File: src/rtl/uart_com_fifo.sv
// uart_com_fifo: RX and TX byte FIFOs between the uart comm-mode port and core 0, plus a paced TX sender.
// Latency: an RX byte is visible 1 cycle after uart_rec_valid; a TX request follows 2 cycles after com_tx_wr into an empty FIFO.
// Backpressure: none upstream; a push into a full FIFO drops the byte and sets a sticky com_ovf bit; the sender waits on uart_send_ready.
//
// Ports:
//   clk, rstn                            clock, synchronous active-low reset
//   uart_rec_valid, uart_rec_data        received byte strobe from uart
//   uart_send_ready                      uart transmitter idle
//   uart_send_req, uart_send_data        one-cycle transmit request and its byte
//   com_rx_rd, com_rx_data               core pop and show-ahead head byte
//   com_rx_empty, com_rx_count           RX status
//   com_tx_wr, com_tx_wdata              core push into TX FIFO
//   com_tx_full, com_tx_count            TX status
//   com_ovf, com_ovf_clr                 sticky overflow flags (bit0 RX, bit1 TX) and per-bit clear

module uart_com_fifo #(
  parameter int DEPTH_LOG2 = 4
) (
  input  logic                  clk,
  input  logic                  rstn,
  input  logic                  uart_rec_valid,
  input  logic [7:0]            uart_rec_data,
  input  logic                  uart_send_ready,
  output logic                  uart_send_req,
  output logic [7:0]            uart_send_data,
  input  logic                  com_rx_rd,
  output logic [7:0]            com_rx_data,
  output logic                  com_rx_empty,
  output logic [DEPTH_LOG2:0]   com_rx_count,
  input  logic                  com_tx_wr,
  input  logic [7:0]            com_tx_wdata,
  output logic                  com_tx_full,
  output logic [DEPTH_LOG2:0]   com_tx_count,
  output logic [1:0]            com_ovf,
  input  logic [1:0]            com_ovf_clr
);

  localparam int DEPTH = 1 << DEPTH_LOG2;
  localparam logic [DEPTH_LOG2:0] FULL_CNT = (DEPTH_LOG2 + 1)'(DEPTH);

  typedef enum logic [1:0] {
    S_IDLE,
    S_REQ,
    S_HOLD,
    S_DRAIN
  } state_t;

  // ---------------------------------------------------------------------------
  // RX FIFO
  // ---------------------------------------------------------------------------
  logic [7:0]            rx_mem [DEPTH];
  logic [DEPTH_LOG2-1:0] rx_wr_ptr;
  logic [DEPTH_LOG2-1:0] rx_rd_ptr;
  logic [DEPTH_LOG2:0]   rx_cnt;
  logic                  rx_full;
  logic                  rx_empty;
  logic                  rx_push;
  logic                  rx_pop;
  logic                  rx_ovf_set;

  assign rx_empty   = (rx_cnt == '0);
  assign rx_full    = (rx_cnt == FULL_CNT);
  assign rx_pop     = com_rx_rd && !rx_empty;
  // A pop in the same cycle frees the slot, so a push into a full FIFO still lands.
  assign rx_push    = uart_rec_valid && (!rx_full || rx_pop);
  assign rx_ovf_set = uart_rec_valid && rx_full && !rx_pop;

  always_ff @(posedge clk) begin
    if (!rstn) begin
      rx_wr_ptr <= '0;
      rx_rd_ptr <= '0;
      rx_cnt    <= '0;
      for (int i = 0; i < DEPTH; i++) begin
        rx_mem[i] <= '0;
      end
    end else begin
      if (rx_push) begin
        rx_mem[rx_wr_ptr] <= uart_rec_data;
        rx_wr_ptr         <= rx_wr_ptr + 1'b1;
      end
      if (rx_pop) begin
        rx_rd_ptr <= rx_rd_ptr + 1'b1;
      end
      case ({rx_push, rx_pop})
        2'b10:   rx_cnt <= rx_cnt + 1'b1;
        2'b01:   rx_cnt <= rx_cnt - 1'b1;
        default: rx_cnt <= rx_cnt;
      endcase
    end
  end

  assign com_rx_data  = rx_mem[rx_rd_ptr];
  assign com_rx_empty = rx_empty;
  assign com_rx_count = rx_cnt;

  // ---------------------------------------------------------------------------
  // TX FIFO
  // ---------------------------------------------------------------------------
  logic [7:0]            tx_mem [DEPTH];
  logic [DEPTH_LOG2-1:0] tx_wr_ptr;
  logic [DEPTH_LOG2-1:0] tx_rd_ptr;
  logic [DEPTH_LOG2:0]   tx_cnt;
  logic                  tx_full;
  logic                  tx_empty;
  logic                  tx_push;
  logic                  tx_pop;
  logic                  tx_ovf_set;
  logic                  tx_pending;

  assign tx_empty   = (tx_cnt == '0);
  assign tx_full    = (tx_cnt == FULL_CNT);
  assign tx_push    = com_tx_wr && (!tx_full || tx_pop);
  assign tx_ovf_set = com_tx_wr && tx_full && !tx_pop;

  always_ff @(posedge clk) begin
    if (!rstn) begin
      tx_wr_ptr  <= '0;
      tx_rd_ptr  <= '0;
      tx_cnt     <= '0;
      tx_pending <= 1'b0;
      for (int i = 0; i < DEPTH; i++) begin
        tx_mem[i] <= '0;
      end
    end else begin
      if (tx_push) begin
        tx_mem[tx_wr_ptr] <= com_tx_wdata;
        tx_wr_ptr         <= tx_wr_ptr + 1'b1;
      end
      if (tx_pop) begin
        tx_rd_ptr <= tx_rd_ptr + 1'b1;
      end
      case ({tx_push, tx_pop})
        2'b10:   tx_cnt <= tx_cnt + 1'b1;
        2'b01:   tx_cnt <= tx_cnt - 1'b1;
        default: tx_cnt <= tx_cnt;
      endcase
      // Registered copy of "TX not empty": the sender reacts one cycle after
      // the count changes, which keeps the FIFO count off the request path.
      // It can be stale right after a pop, but the sender is then busy in
      // REQ/HOLD/DRAIN for at least three cycles, long enough to settle.
      tx_pending <= (tx_cnt != '0);
    end
  end

  assign com_tx_full  = tx_full;
  assign com_tx_count = tx_cnt;

  // ---------------------------------------------------------------------------
  // TX sender
  // ---------------------------------------------------------------------------
  state_t     state;
  state_t     state_nx;
  logic       send_req_nx;
  logic [7:0] send_data_nx;

  always_ff @(posedge clk) begin
    if (!rstn) begin
      state          <= S_IDLE;
      uart_send_req  <= 1'b0;
      uart_send_data <= '0;
    end else begin
      state          <= state_nx;
      uart_send_req  <= send_req_nx;
      uart_send_data <= send_data_nx;
    end
  end

  always_comb begin
    state_nx     = state;
    send_req_nx  = 1'b0;
    send_data_nx = uart_send_data;
    tx_pop       = 1'b0;
    case (state)
      S_IDLE: begin
        if (tx_pending && !tx_empty && uart_send_ready) begin
          send_req_nx  = 1'b1;
          send_data_nx = tx_mem[tx_rd_ptr];
          tx_pop       = 1'b1;
          state_nx     = S_REQ;
        end
      end
      S_REQ: begin
        state_nx = S_HOLD;
      end
      // One dead cycle so uart has time to drop uart_send_ready before DRAIN
      // starts watching it.
      S_HOLD: begin
        state_nx = S_DRAIN;
      end
      S_DRAIN: begin
        if (uart_send_ready) begin
          state_nx = S_IDLE;
        end
      end
      default: begin
        state_nx = S_IDLE;
      end
    endcase
  end

  // ---------------------------------------------------------------------------
  // Sticky overflow flags; a set in the same cycle as a clear wins.
  // ---------------------------------------------------------------------------
  always_ff @(posedge clk) begin
    if (!rstn) begin
      com_ovf <= 2'b00;
    end else begin
      com_ovf <= (com_ovf & ~com_ovf_clr) | {tx_ovf_set, rx_ovf_set};
    end
  end

endmodule
File: config.mk
export PLATFORM = asap7
export DESIGN_NAME = uart_com_fifo
export DESIGN_NICKNAME = d
export VERILOG_FILES = /design/src/rtl/uart_com_fifo.sv
export SDC_FILE = /design/constraint.sdc
export NUM_CORES = 1
export LEC_CHECK = 0
export BUFFER_PORTS_ARGS = -buffer_cell BUFx2_ASAP7_75t_R
export CAP_MARGIN = 0
export CORE_ASPECT_RATIO = 1.4
export CORE_MARGIN = 0.5
export CORE_UTILIZATION = 37
export CORNER = WC
export CTS_CLUSTER_SIZE = 8
export DETAILED_ROUTE_END_ITERATION = 12
export PLACE_DENSITY_LB_ADDON = 0.2
export SLEW_MARGIN = 20
export SYNTH_ARGS = -nofsm -noshare
export SYNTH_HDL_FRONTEND = slang
export SYNTH_SLANG_ARGS = --single-unit
export TNS_END_PERCENT = 20
File: constraint.sdc
# times in ps, capacitances in fF
create_clock -name clk -period 890 [get_ports clk]
set_input_delay 89 -clock clk [delete_from_list [all_inputs] [get_ports clk]]
set_output_delay 89 -clock clk [all_outputs]
set_load 5 [all_outputs]
# Yosys cells after proc, flatten, opt, wreduce, memory -nomap -nowiden
# Memories as Yosys holds them, arrays and structs flattened. A register that Yosys moved wholly into a read port is not among the register bits.
# Cells that the tools add are included.
classes:
  n_addsub: 8
  eq_ne: 11
  mux: 22
  bitwise_logic: 3
  reduce_logical: 28
ops:
  columns: ["op", "n"]
  rows:
  - ["case mux 5 bit (2 select lines)", 2]
  - ["adder 4 x 1 -> 4 bit, second input constant", 4]
  - ["two-way mux 4 bit", 4]
  - ["two-way mux 8 bit", 2]
  - ["OR reduction 8 bit", 2]
  - ["two-way mux 1 bit", 11]
  - ["adder 5 x 1 -> 5 bit, second input constant", 2]
  - ["== test 5 bit, second input constant", 2]
  - ["logical NOT 5 bit", 2]
  - ["subtractor 5 x 1 -> 5 bit, second input constant", 2]
  - ["logical AND 1 bit", 9]
  - ["== test 2 bit, second input constant", 4]
  - ["case mux 2 bit (4 select lines)", 1]
  - ["logical NOT 1 bit", 7]
  - ["== test 2 x 1 -> 1 bit, second input constant", 3]
  - ["nonzero test 5 bit", 1]
  - ["two-way mux 2 bit", 2]
  - ["!= test 2 bit, second input constant", 2]
  - ["AND reduction 2 bit", 2]
  - ["nonzero test 2 bit", 2]
  - ["bitwise AND 2 bit", 1]
  - ["logical NOT 2 bit", 1]
  - ["logical OR 1 bit", 2]
  - ["inverter 2 bit", 1]
  - ["OR 2 bit", 1]
word_totals:
  ff_bits: 32
  mem_bits_rw: 256
  input_bits: 24
  output_inout_bits: 31
  elab_cells: 84
  memories: 2
mem_list:
  columns: ["memory", "depth", "width", "rd", "rd_ports_with_merged_regs", "wr", "line_no", "text"]
  rows:
  - ["rx_mem", 16, 8, 1, 1, 16, "51", "logic [7:0] rx_mem [DEPTH];"]
  - ["tx_mem", 16, 8, 1, 1, 16, "99", "logic [7:0] tx_mem [DEPTH];"]

# Longest topological paths before layout
# Gate-level depths: netlist of the first run.
logic_depth:
  ltp_word: 13
  ltp_mapped: 11
  ltp_nobuf: 11

# Worst setup path after synthesis of the first run
# OpenSTA, ideal clock, no wires.
synth_path:
  kind: "register -> register"
  startpoint: "register rx_cnt[0] (netlist: com_rx_count[0])"
  endpoint: "register rx_cnt[3] (netlist: com_rx_count[3])"
  setup_ps: 28.1
  arrival_ps: 568.4
  required_time_ps: 861.9
  slack_ps: 293.5
  path_stages_with_launch: 12
  synth_period_minus_slack_ps: 596.5
  path_cell_list: "DFFHQNx1 > AND5x2 > OR3x1 > INVx1 > FAx1 > INVx1 > FAx1 > INVx1 > OR4x1 > OA31x2 > XNOR2x2 > AND2x2"
synth_between:
  elab_chain_cells: 7
  elab_cells_between_ends: 13
  classes_between: "add/sub: 2; eq/ne: 3; mux: 1; reduce/logical: 7"
synth_lines:
  columns: ["element", "line_no", "text"]
  rows:
  - ["start: declaration", "54", "logic [DEPTH_LOG2:0] rx_cnt;"]
  - ["start signal: assignment", "85", "2'b10: rx_cnt <= rx_cnt + 1'b1;"]
  - ["start signal: assignment", "86", "2'b01: rx_cnt <= rx_cnt - 1'b1;"]
  - ["start signal: assignment", "87", "default: rx_cnt <= rx_cnt;"]
  - ["logical NOT 5 bit (*)", "61", "assign rx_empty = (rx_cnt == '0);"]
  - ["net com_rx_empty", "28", "output logic com_rx_empty,"]
  - ["logical NOT 1 bit (*)", "63", "assign rx_pop = com_rx_rd && !rx_empty;"]
  - ["logical AND 1 bit (*)", "63", null]
  - ["logical OR 1 bit", "65", "assign rx_push = uart_rec_valid && (!rx_full || rx_pop);"]
  - ["logical AND 1 bit", "65", null]
  - ["== test 2 x 1 -> 1 bit / == test 2 bit (equally long branches)", "84", "case ({rx_push, rx_pop})"]
  - ["case mux 5 bit (2 select lines) / nonzero test 2 bit (equally long branches)", null, null]
# Mark *: on every way through the listed nets, which the timed path passes. The rest lies on a longest branch.
# A chain may end at the register's enable or synchronous reset.

==> results.toml, run 1 <==
[sta]
rsz0062_at_grt = "false"
slew_headroom = 0.315
post-route-min-period_ps = 760
finalWorstSetupSlack_ps = 130
setup_skew_after_layout_ps = 15.3
fmax_mhz = 1320
final-max-slew-violation-count = 0
setup_violations = 0
worst_slew_pin_slew_ps = 219
post-route-period-util = 0.854
fin_worst_hold_slack_ps = 11.3
timing_hold_violations_final = 0
finalSetupTns_ps = 0

[layout]
multi_input_area_um2 = 107
area.sequential_um2 = 87.6
fillers = 2824
antenna-diode-count = 0
syn2layout_area_growth_pct = 7.71
post-route-util = 0.403
finalNetCount = 1775
drive_gt1_frac = 0.195

[grt]
grt.total_usage = 0.101
first_pass_grt_wire_length_um = 7980
vias_in_the_first_global_route = 13800
grt_max_degree = 88
gr-total-overflow = 0

[floorplan]
initial_core_util = 0.374
die_h_um = 29.6
design.die.area_um2 = 634
placeableCoreArea_um2 = 577
top_level_ports = 55
rows = 105
width_of_the_chip_um = 21.4

[synthesis]
synth.lib_cells_used.distinct = 38
synth_nets = 1802
yosys_warnings = 1
synth_top_area_cell = "DFFHQNx1_ASAP7_75t_R"
yosysSeqAreaShare = 0.405
synthTopCellsByCount = "DFFHQNx1_ASAP7_75t_R, AO21x1_ASAP7_75t_R, INVx1_ASAP7_75t_R"
ys_seq_elements = 300
synth.cell_area_um2 = 216
yosys.cell_count.top_type = "DFFHQNx1_ASAP7_75t_R"
dominantRegCellSynth = "DFFHQNx1_ASAP7_75t_R"
async_reset_ff_frac = 0
synthesis.area_per_instance_um2 = 0.122
syn_inst = 1774
netlist.area_leader.share = 0.405
ys_top_cells_by_area = "DFFHQNx1_ASAP7_75t_R, AO21x1_ASAP7_75t_R, AND3x1_ASAP7_75t_R"

[placement]
pre_cts_ws_ps = 285
placement.io_buffers = 54
place_congestion = 0.553
place.detailed.hpwl_um = 3700

[clocking]
clock_sink_count = 300
cts.repair_timing.setup_buffer_count = 0
ctsLongestPathBuffers = 3
h-tree-depth = 2
clock_latency_ps = 139
cts-buffers-inserted = 43
hold_buffers = 2
tritoncts = "done"
clk_transition_reported_paths_ps = 16
clock_tree.root_cell = "BUFx8_ASAP7_75t_R"
cts_resized = 0

[drt]
route.detailed.vias_per_inst = 7.73
m4_wirelength_from_detailed_routing_um = 301
drt_iter0_markers = 343
detailroute.via_count = 15300
post-route-drc-count = 0
wl_m3_um = 2950
drt_pre_antenna_iters = 4
drt-m2-wl_um = 2020
wl_per_cell_um = 2.72
routed_wirelength_um = 5370
postRouteAntennaNets = 0

[setup_path]
timing.setup.critical_path_class = "reg2out"
r2r_start = "tx_rd_ptr[0]$_SDFFE_PN0P_"
worstPathMaxFanout = 43
cp_data_required_time_ps = 801
crit_arrival_ps = 671
end_kind = "output pin"
worstSetupStartpointType = "flop"

[power_and_ir_drop]
vdd_drop_max_uv = 1560
power-per-cell-area_nw_per_um2 = 3860
power.leakage_nw = 3200
fin_total_pwr_mw = 0.897

[run_status]
status = "finished, final reports clean"

[run]
max_cap_viol_count = 0

[hold_path]
min-delay-path-class = "in2reg"
hold_path.startpoint = "uart_rec_data[7]"
-- cell families after synthesis --
logic type | after synthesis | synth area share
buf+inv | 391 | 0.101
compound gates | 498 | 0.242
xor+xnor | 10 | 0.00743
flops | 300 | 0.405
simple gates | 571 | 0.241
fa+ha+maj | 4 | 0.00378
-- layer usage --
layer,part of all wire,track usage,vias to the layer above
M1,-,-,5988
M2,0.38,0.217,8586
M3,0.55,0.233,630
M4,0.056,0.0168,86
M5,0.019,0.0176,0
M6,0,0,0
M7,0,0,-
-- worst paths after layout --
kind,end,slack (ps),depth (start not counted)
worst max register to register,uart_send_data[3]$_SDFFE_PN0P_,287,6
worst max-delay path,com_rx_data[3],130,7
worst min-delay path,rx_mem[3][7]$_SDFFCE_PN0P_,11,2
worst min register to register,rx_mem[6][0]$_SDFFCE_PN0P_,95,2
-- state kept, by name, indices dropped and copies added (netlist names), named ones only --
| register | count |
|---|---|
| tx_wr_ptr | 4 |
| rx_wr_ptr | 4 |
| com_ovf | 2 |
| com_rx_count | 5 |
| tx_mem | 128 |
| uart_send_req | 1 |
| tx_pending | 1 |
| rx_mem | 128 |
| com_tx_count | 5 |
| tx_rd_ptr | 4 |
| state | 2 |
| uart_send_data | 8 |
| rx_rd_ptr | 4 |
-- cells in the final DEF (no fill, tap or decap), drive strengths merged --
master and count:
OR3 122, OR5 8, OA211 103, AOI221 16, OA21 11, NAND2 109, AO22 16, INV 253
AND5 2, AND2 58, FA 4, AND4 19, DFFHQN 300, XOR2 1, OAI22 2, OR4 14
CKINVDC 2, AO21 265, NOR3 2, BUF 130, OA31 1, NAND3 1, AND3 210, AOI211 1
NOR2 24, XNOR2 9, AO32 8, AOI21 2, OR2 2, OAI21 73
-- stage by stage --
step / cells / area [um2]
final: 1978 / 233
after global routing: 1978 / 233
after CTS: 1977 / 232
after detailed placement: 1909 / 217
after global placement: 1907 / 216
after floorplan: 1774 / 216
-- report_power, final --
| part | leakage (nW) | switching, mW | internal, mW |
|---|---|---|---|
| clock | 318 | 0.145 | 0.265 |
| sequential | 763 | 0.0128 | 0.333 |
| combinational | 2120 | 0.0793 | 0.0587 |
-- layout make-up --
cell class | instances | area share
clock buffers | 62 | 0.0621
clock inverters | 4 | 0.00470
inverters | 251 | 0.0475
multi-input cells | 1083 | 0.459
flip-flops and latches | 300 | 0.376
well taps | 210 | 0.0263
repair buffers | 68 | 0.0241
-- worst max-delay path, stage by stage, from the launching register on --
cell and delay, ps:
DFFHQNx3_ASAP7_75t_R 152, BUFx6f_ASAP7_75t_R 82, NAND2x1_ASAP7_75t_R 25, OA211x2_ASAP7_75t_R 60
OR3x1_ASAP7_75t_R 55, OA211x2_ASAP7_75t_R 59, AO21x1_ASAP7_75t_R 36, BUFx2_ASAP7_75t_R 43
(Power assumes the default switching activity.)
==> run 2: changes to the inputs <==
Settings changed: PLACE_DENSITY_LB_ADDON 0.2 to not set.
==> run 2 against run 1 <==
- cell count shrank 0.20%
- via count grew 2.0%
- register-to-register slack lost 12 ps
- worst setup slack lost 9.3 ps
- critical path depth shrank 1
- largest power group unchanged
==> results.toml, run 2 (synthesis gave the netlist of run 1 again) <==
[run_status]
status = "finished, final reports clean"

[sta]
fin_worst_hold_slack_ps = 13.9
finalWorstSetupSlack_ps = 120
post-route-period-util = 0.865
setup_skew_after_layout_ps = 17.1
timing_hold_violations_final = 0
post-route-min-period_ps = 770
final-max-slew-violation-count = 0
worst_slew_pin_slew_ps = 274
setup_violations = 0
finalSetupTns_ps = 0
fmax_mhz = 1300
rsz0062_at_grt = "false"
slew_headroom = 0.142

[drt]
drt_pre_antenna_iters = 4
postRouteAntennaNets = 0
routed_wirelength_um = 5270
post-route-drc-count = 0
wl_per_cell_um = 2.67
drt_iter0_markers = 418
route.detailed.vias_per_inst = 7.90
detailroute.via_count = 15600

[clocking]
clock_tree.root_cell = "BUFx8_ASAP7_75t_R"
clk_transition_reported_paths_ps = 16
clock_sink_count = 300
h-tree-depth = 2
cts.repair_timing.setup_buffer_count = 0
ctsLongestPathBuffers = 3
tritoncts = "done"
cts_resized = 0
hold_buffers = 2
cts-buffers-inserted = 43
clock_latency_ps = 138

[power_and_ir_drop]
clock_power_share = 0.453
internal_power_mw = 0.654
power.switching_fraction = 0.263
net-switching-power_mw = 0.235
combPwrFrac = 0.158
vdd_drop_max_uv = 1850
power.leakage_nw = 3180
seqPwrFrac = 0.389
power-per-cell-area_nw_per_um2 = 3850

[setup_path]
max_stage_delay_ps = 162
end_kind = "output pin"
regToRegSetupSlack_ps = 275
crit_path_frequent_cell = "OA211x2_ASAP7_75t_R"
worstSetupStartpointType = "flop"
cp_data_required_time_ps = 801
worst_r2r_path_cells = 9
slowest_stage = "DFFHQNx3_ASAP7_75t_R"
timing.setup.critical_path_class = "reg2out"
worstReg2RegEnd = "com_tx_count[3]$_SDFFE_PN0P_"
crit_arrival_ps = 681
r2r_start = "com_tx_count[3]$_SDFFE_PN0P_"
path_cells = "INVx1, OA211x2, OR3x1, OA211x2, AO21x1, BUFx2"
worstPathMaxFanout = 33

[layout]
biggestRegsByFlops = "rx_mem x128, tx_mem x128, uart_send_data x8"
finalNetCount = 1772
mostFrequentLayoutCells = "DFFHQNx1_ASAP7_75t_R, AO21x1_ASAP7_75t_R, INVx1_ASAP7_75t_R"
syn2layout_area_growth_pct = 7.35
drive_gt1_frac = 0.193
fillers = 2795
post-route-util = 0.402
layout_commonest_cell = "DFFHQNx1_ASAP7_75t_R"
antenna-diode-count = 0

[floorplan]
top_level_ports = 55
design.die.area_um2 = 634
rows = 105
width_of_the_chip_um = 21.4
initial_core_util = 0.374
die_h_um = 29.6
placeableCoreArea_um2 = 577

[placement]
pre_cts_ws_ps = 269
place_congestion = 0.575
place.detailed.hpwl_um = 3530
placement.io_buffers = 54

[grt]
grt.total_usage = 0.0987
grt_max_degree = 95
vias_in_the_first_global_route = 13700
gr-total-overflow = 0
first_pass_grt_wire_length_um = 7800

[run]
max_cap_viol_count = 0

[hold_path]
worst_hold_path_ep = "com_ovf[0]$_SDFF_PN0_"
hold_path.startpoint = "com_ovf_clr[0]"
min-delay-path-class = "in2reg"
min_path_cells = 4
[run 2: cell types whose count changed in the layout (fill, tap and decap cells not counted)]
cell,previous run,this run
CKINVDCx16_ASAP7_75t_R,2,0
BUFx6f_ASAP7_75t_R,1,2
CKINVDCx11_ASAP7_75t_R,0,2
BUFx5_ASAP7_75t_R,3,1
INVx8_ASAP7_75t_R,1,0
BUFx4f_ASAP7_75t_R,1,0
BUFx16f_ASAP7_75t_R,39,38
[run 2: how the worst max path moves through the flow]
stage	startpoint	end	slack [ps]	cells past startpoint
2_1_floorplan	com_rx_count[0]$_SDFFE_PN0P_	com_rx_count[3]$_SDFFE_PN0P_	293	11
3_3_place_gp	flop	com_rx_data[1]	275	6
3_5_place_dp	com_tx_count[3]$_SDFFE_PN0P_	com_tx_count[3]$_SDFFE_PN0P_	269	9
4_1_cts	flop	com_rx_data[3]	124	6
5_1_grt	flop	com_rx_data[1]	94	6
6_report	flop	com_rx_data[6]	120	6
[run 2: power groups by stage]
| stage | sequential, mW | combinational (mW) | clock [mW] |
|---|---|---|---|
| floorplan | 0.347 | 0.127 | 0 |
| global placement | 0.355 | 0.140 | 0 |
| detailed placement | 0.355 | 0.140 | 0 |
| CTS | 0.347 | 0.140 | 0.408 |
| global route | 0.348 | 0.147 | 0.421 |
| finish | 0.347 | 0.141 | 0.404 |
[run 2: worst max-delay path, delay by kind of cell (launching register included)]
kind | cells | cell delay (ps)
compound gates | 3 | 180
flops | 1 | 162
buf+inv | 2 | 140
simple gates | 1 | 47
[run 2: per-stage QoR]
step	total power [mW]	area [um2]	instances
final	0.892	232	1974
after CTS	0.895	232	1974
after floorplan	0.475	216	1774
after global routing	0.916	232	1974
after global placement	0.495	216	1907
after detailed placement	0.495	216	1907
[run 2: layout make-up]
type	count	area, um2	area share
Clock inverter	3	0.831	0.00359
Inverter	251	11.0	0.0476
Sequential cell	300	87.6	0.378
Tap cell	210	6.12	0.0264
Multi-Input combinational cell	1083	107	0.460
Clock buffer	62	14.4	0.0623
Timing Repair Buffer	65	5.09	0.0220
[run 2: routing by layer]
metal	share of wire	wire [um]	GRT usage	vias up
M1	-	-	-	5981
M2	0.36	1900	0.212	8683
M3	0.54	2840	0.222	817
M4	0.076	398	0.0190	114
M5	0.025	133	0.0209	0
M6	0	0	0	0
M7	0	0	0	-
==> run 3: changes to the inputs <==
Settings changed: CELL_PAD_IN_SITES_DETAIL_PLACEMENT set to 1, CELL_PAD_IN_SITES_GLOBAL_PLACEMENT set to 1, PLACE_DENSITY_LB_ADDON set to 0.15, RECOVER_POWER set to 50.
==> run 3 against run 2 <==
- the run now ends with slew limit unresolved
- via count decreased by 0.10%
- wire length increased by 11%
- worst setup slack worse by 24 ps
- largest cell class unchanged
==> results.toml, run 3 (synthesis gave the netlist of run 1 again) <==
[hold_path]
hold_path.startpoint = "uart_rec_data[7]"
min-delay-path-class = "in2reg"
worst_hold_path_ep = "rx_mem[13][7]$_SDFFCE_PN0P_"
min_path_cells = 2

[clocking]
cts-buffers-inserted = 43
clock_sink_count = 300
ctsLongestPathBuffers = 3
clock_latency_ps = 135
h-tree-depth = 2
cts_resized = 0
hold_buffers = 2
cts.repair_timing.setup_buffer_count = 0
clk_transition_reported_paths_ps = 16
tritoncts = "done"
clock_tree.root_cell = "BUFx8_ASAP7_75t_R"

[floorplan]
top_level_ports = 55
placeableCoreArea_um2 = 577
die_h_um = 29.6
rows = 105
design.die.area_um2 = 634
width_of_the_chip_um = 21.4
initial_core_util = 0.374

[setup_path]
worst-path-buf-inv = 2
worstPathMaxFanout = 39
critical_path.top_delay_family = "compound AO/OA/AOI/OAI gates"
end_kind = "output pin"
crit_arrival_ps = 705
worstReg2RegEnd = "com_tx_count[3]$_SDFFE_PN0P_"
path_cells = "INVx1, OA211x2, OR3x1, OA211x2, AO21x1, BUFx2"
cp_data_required_time_ps = 801
r2r_start = "com_tx_count[3]$_SDFFE_PN0P_"
worst_r2r_path_cells = 9
max_stage_delay_ps = 166
timing.setup.critical_path_class = "reg2out"
slowest_stage = "DFFHQNx3_ASAP7_75t_R"
crit_path_frequent_cell = "OA211x2_ASAP7_75t_R"
worstSetupStartpointType = "flop"
regToRegSetupSlack_ps = 242

[placement]
place_congestion = 0.569
dp_cells = 1909
place.detailed.hpwl_um = 3930
placement.io_buffers = 54
dpl_cell_area_um2 = 216

[layout]
layout_commonest_cell = "DFFHQNx1_ASAP7_75t_R"
post-route-cell-area_um2 = 233
mostFrequentLayoutCells = "DFFHQNx1_ASAP7_75t_R, AO21x1_ASAP7_75t_R, INVx1_ASAP7_75t_R"
syn2layout_area_growth_pct = 7.76
biggestRegsByFlops = "rx_mem x128, tx_mem x128, uart_send_data x8"
antenna-diode-count = 0
post-route-util = 0.403
drive_gt1_frac = 0.194
final_std_cells_w_o_fill = 1981
finalNetCount = 1779

[drt]
drt_iter0_markers = 348
post-route-drc-count = 0
drt_pre_antenna_iters = 4
wl_per_cell_um = 2.95
drt-m2-wl_um = 2150
m4_wirelength_from_detailed_routing_um = 263
route.detailed.vias_per_inst = 7.86
wl_m3_um = 3290
postRouteAntennaNets = 0
detailroute.via_count = 15600
routed_wirelength_um = 5840

[grt]
gr-total-overflow = 0
grt_max_degree = 105
grt.total_usage = 0.110
vias_in_the_first_global_route = 14500
first_pass_grt_wire_length_um = 8580

[sta]
final-max-slew-violation-count = 105
setup_violations = 0
timing_hold_violations_final = 0
fin_worst_hold_slack_ps = 10.3
worst_slew_pin_slew_ps = 623
fmax_mhz = 1260
post-route-min-period_ps = 794
setup_skew_after_layout_ps = 14.2
finalSetupTns_ps = 0
slew_headroom = -0.947
rsz0062_at_grt = "false"
post-route-period-util = 0.892

[run_status]
failed_checks = "slew limit"
status = "complete, but fails checks"

[power_and_ir_drop]
vdd_drop_max_uv = 1740
power-per-cell-area_nw_per_um2 = 3860
power.leakage_nw = 3210

[run]
max_cap_viol_count = 0
## run 3: routing by layer
layer  global-route usage  up-vias  share of wire
M1                      -     5995              -
M2                  0.226     8936           0.37
M3                  0.263      545           0.56
M4                 0.0170      103          0.045
M5                 0.0194        0          0.021
M6                      0        0              0
M7                      0        -              0
## run 3: power by group
| part | internal [mW] | switching [mW] |
|---|---|---|
| combinational | 0.0587 | 0.0824 |
| sequential | 0.333 | 0.0130 |
| clock | 0.267 | 0.142 |
| total | 0.659 | 0.237 |
## run 3: cell type report
class / instances / area [um2]
clock inverters: 3 / 0.598
repair buffers: 72 / 6.23
clock buffers: 62 / 14.7
inverters: 251 / 11.0
well taps: 210 / 6.12
fillers: 3486 / 344
flip-flops and latches: 300 / 87.6
multi-input cells: 1083 / 106
## run 3: stage by stage
| stage | power, mW | setup slack, ps |
|---|---|---|
| 2_1_floorplan | 0.475 | 293 |
| 3_3_place_gp | 0.497 | 243 |
| 3_5_place_dp | 0.498 | 234 |
| 4_1_cts | 0.905 | 100 |
| 5_1_grt | 0.923 | 74.9 |
| 6_report | 0.899 | 96.0 |
## run 3: how the worst max path moves through the flow
stage                                            start                      endpoint  slack (ps)  depth (start not counted)
after floorplan           com_rx_count[0]$_SDFFE_PN0P_  com_rx_count[3]$_SDFFE_PN0P_         293                         11
after detailed placement  com_tx_count[0]$_SDFFE_PN0P_  com_tx_count[3]$_SDFFE_PN0P_         234                          9
after global routing                              flop                com_rx_data[6]          75                          6
final                                             flop                com_rx_data[6]          96                          6
after CTS                                         flop                com_rx_data[6]         100                          6
after global placement    com_tx_count[3]$_SDFFE_PN0P_  com_tx_count[2]$_SDFFE_PN0P_         243                          9
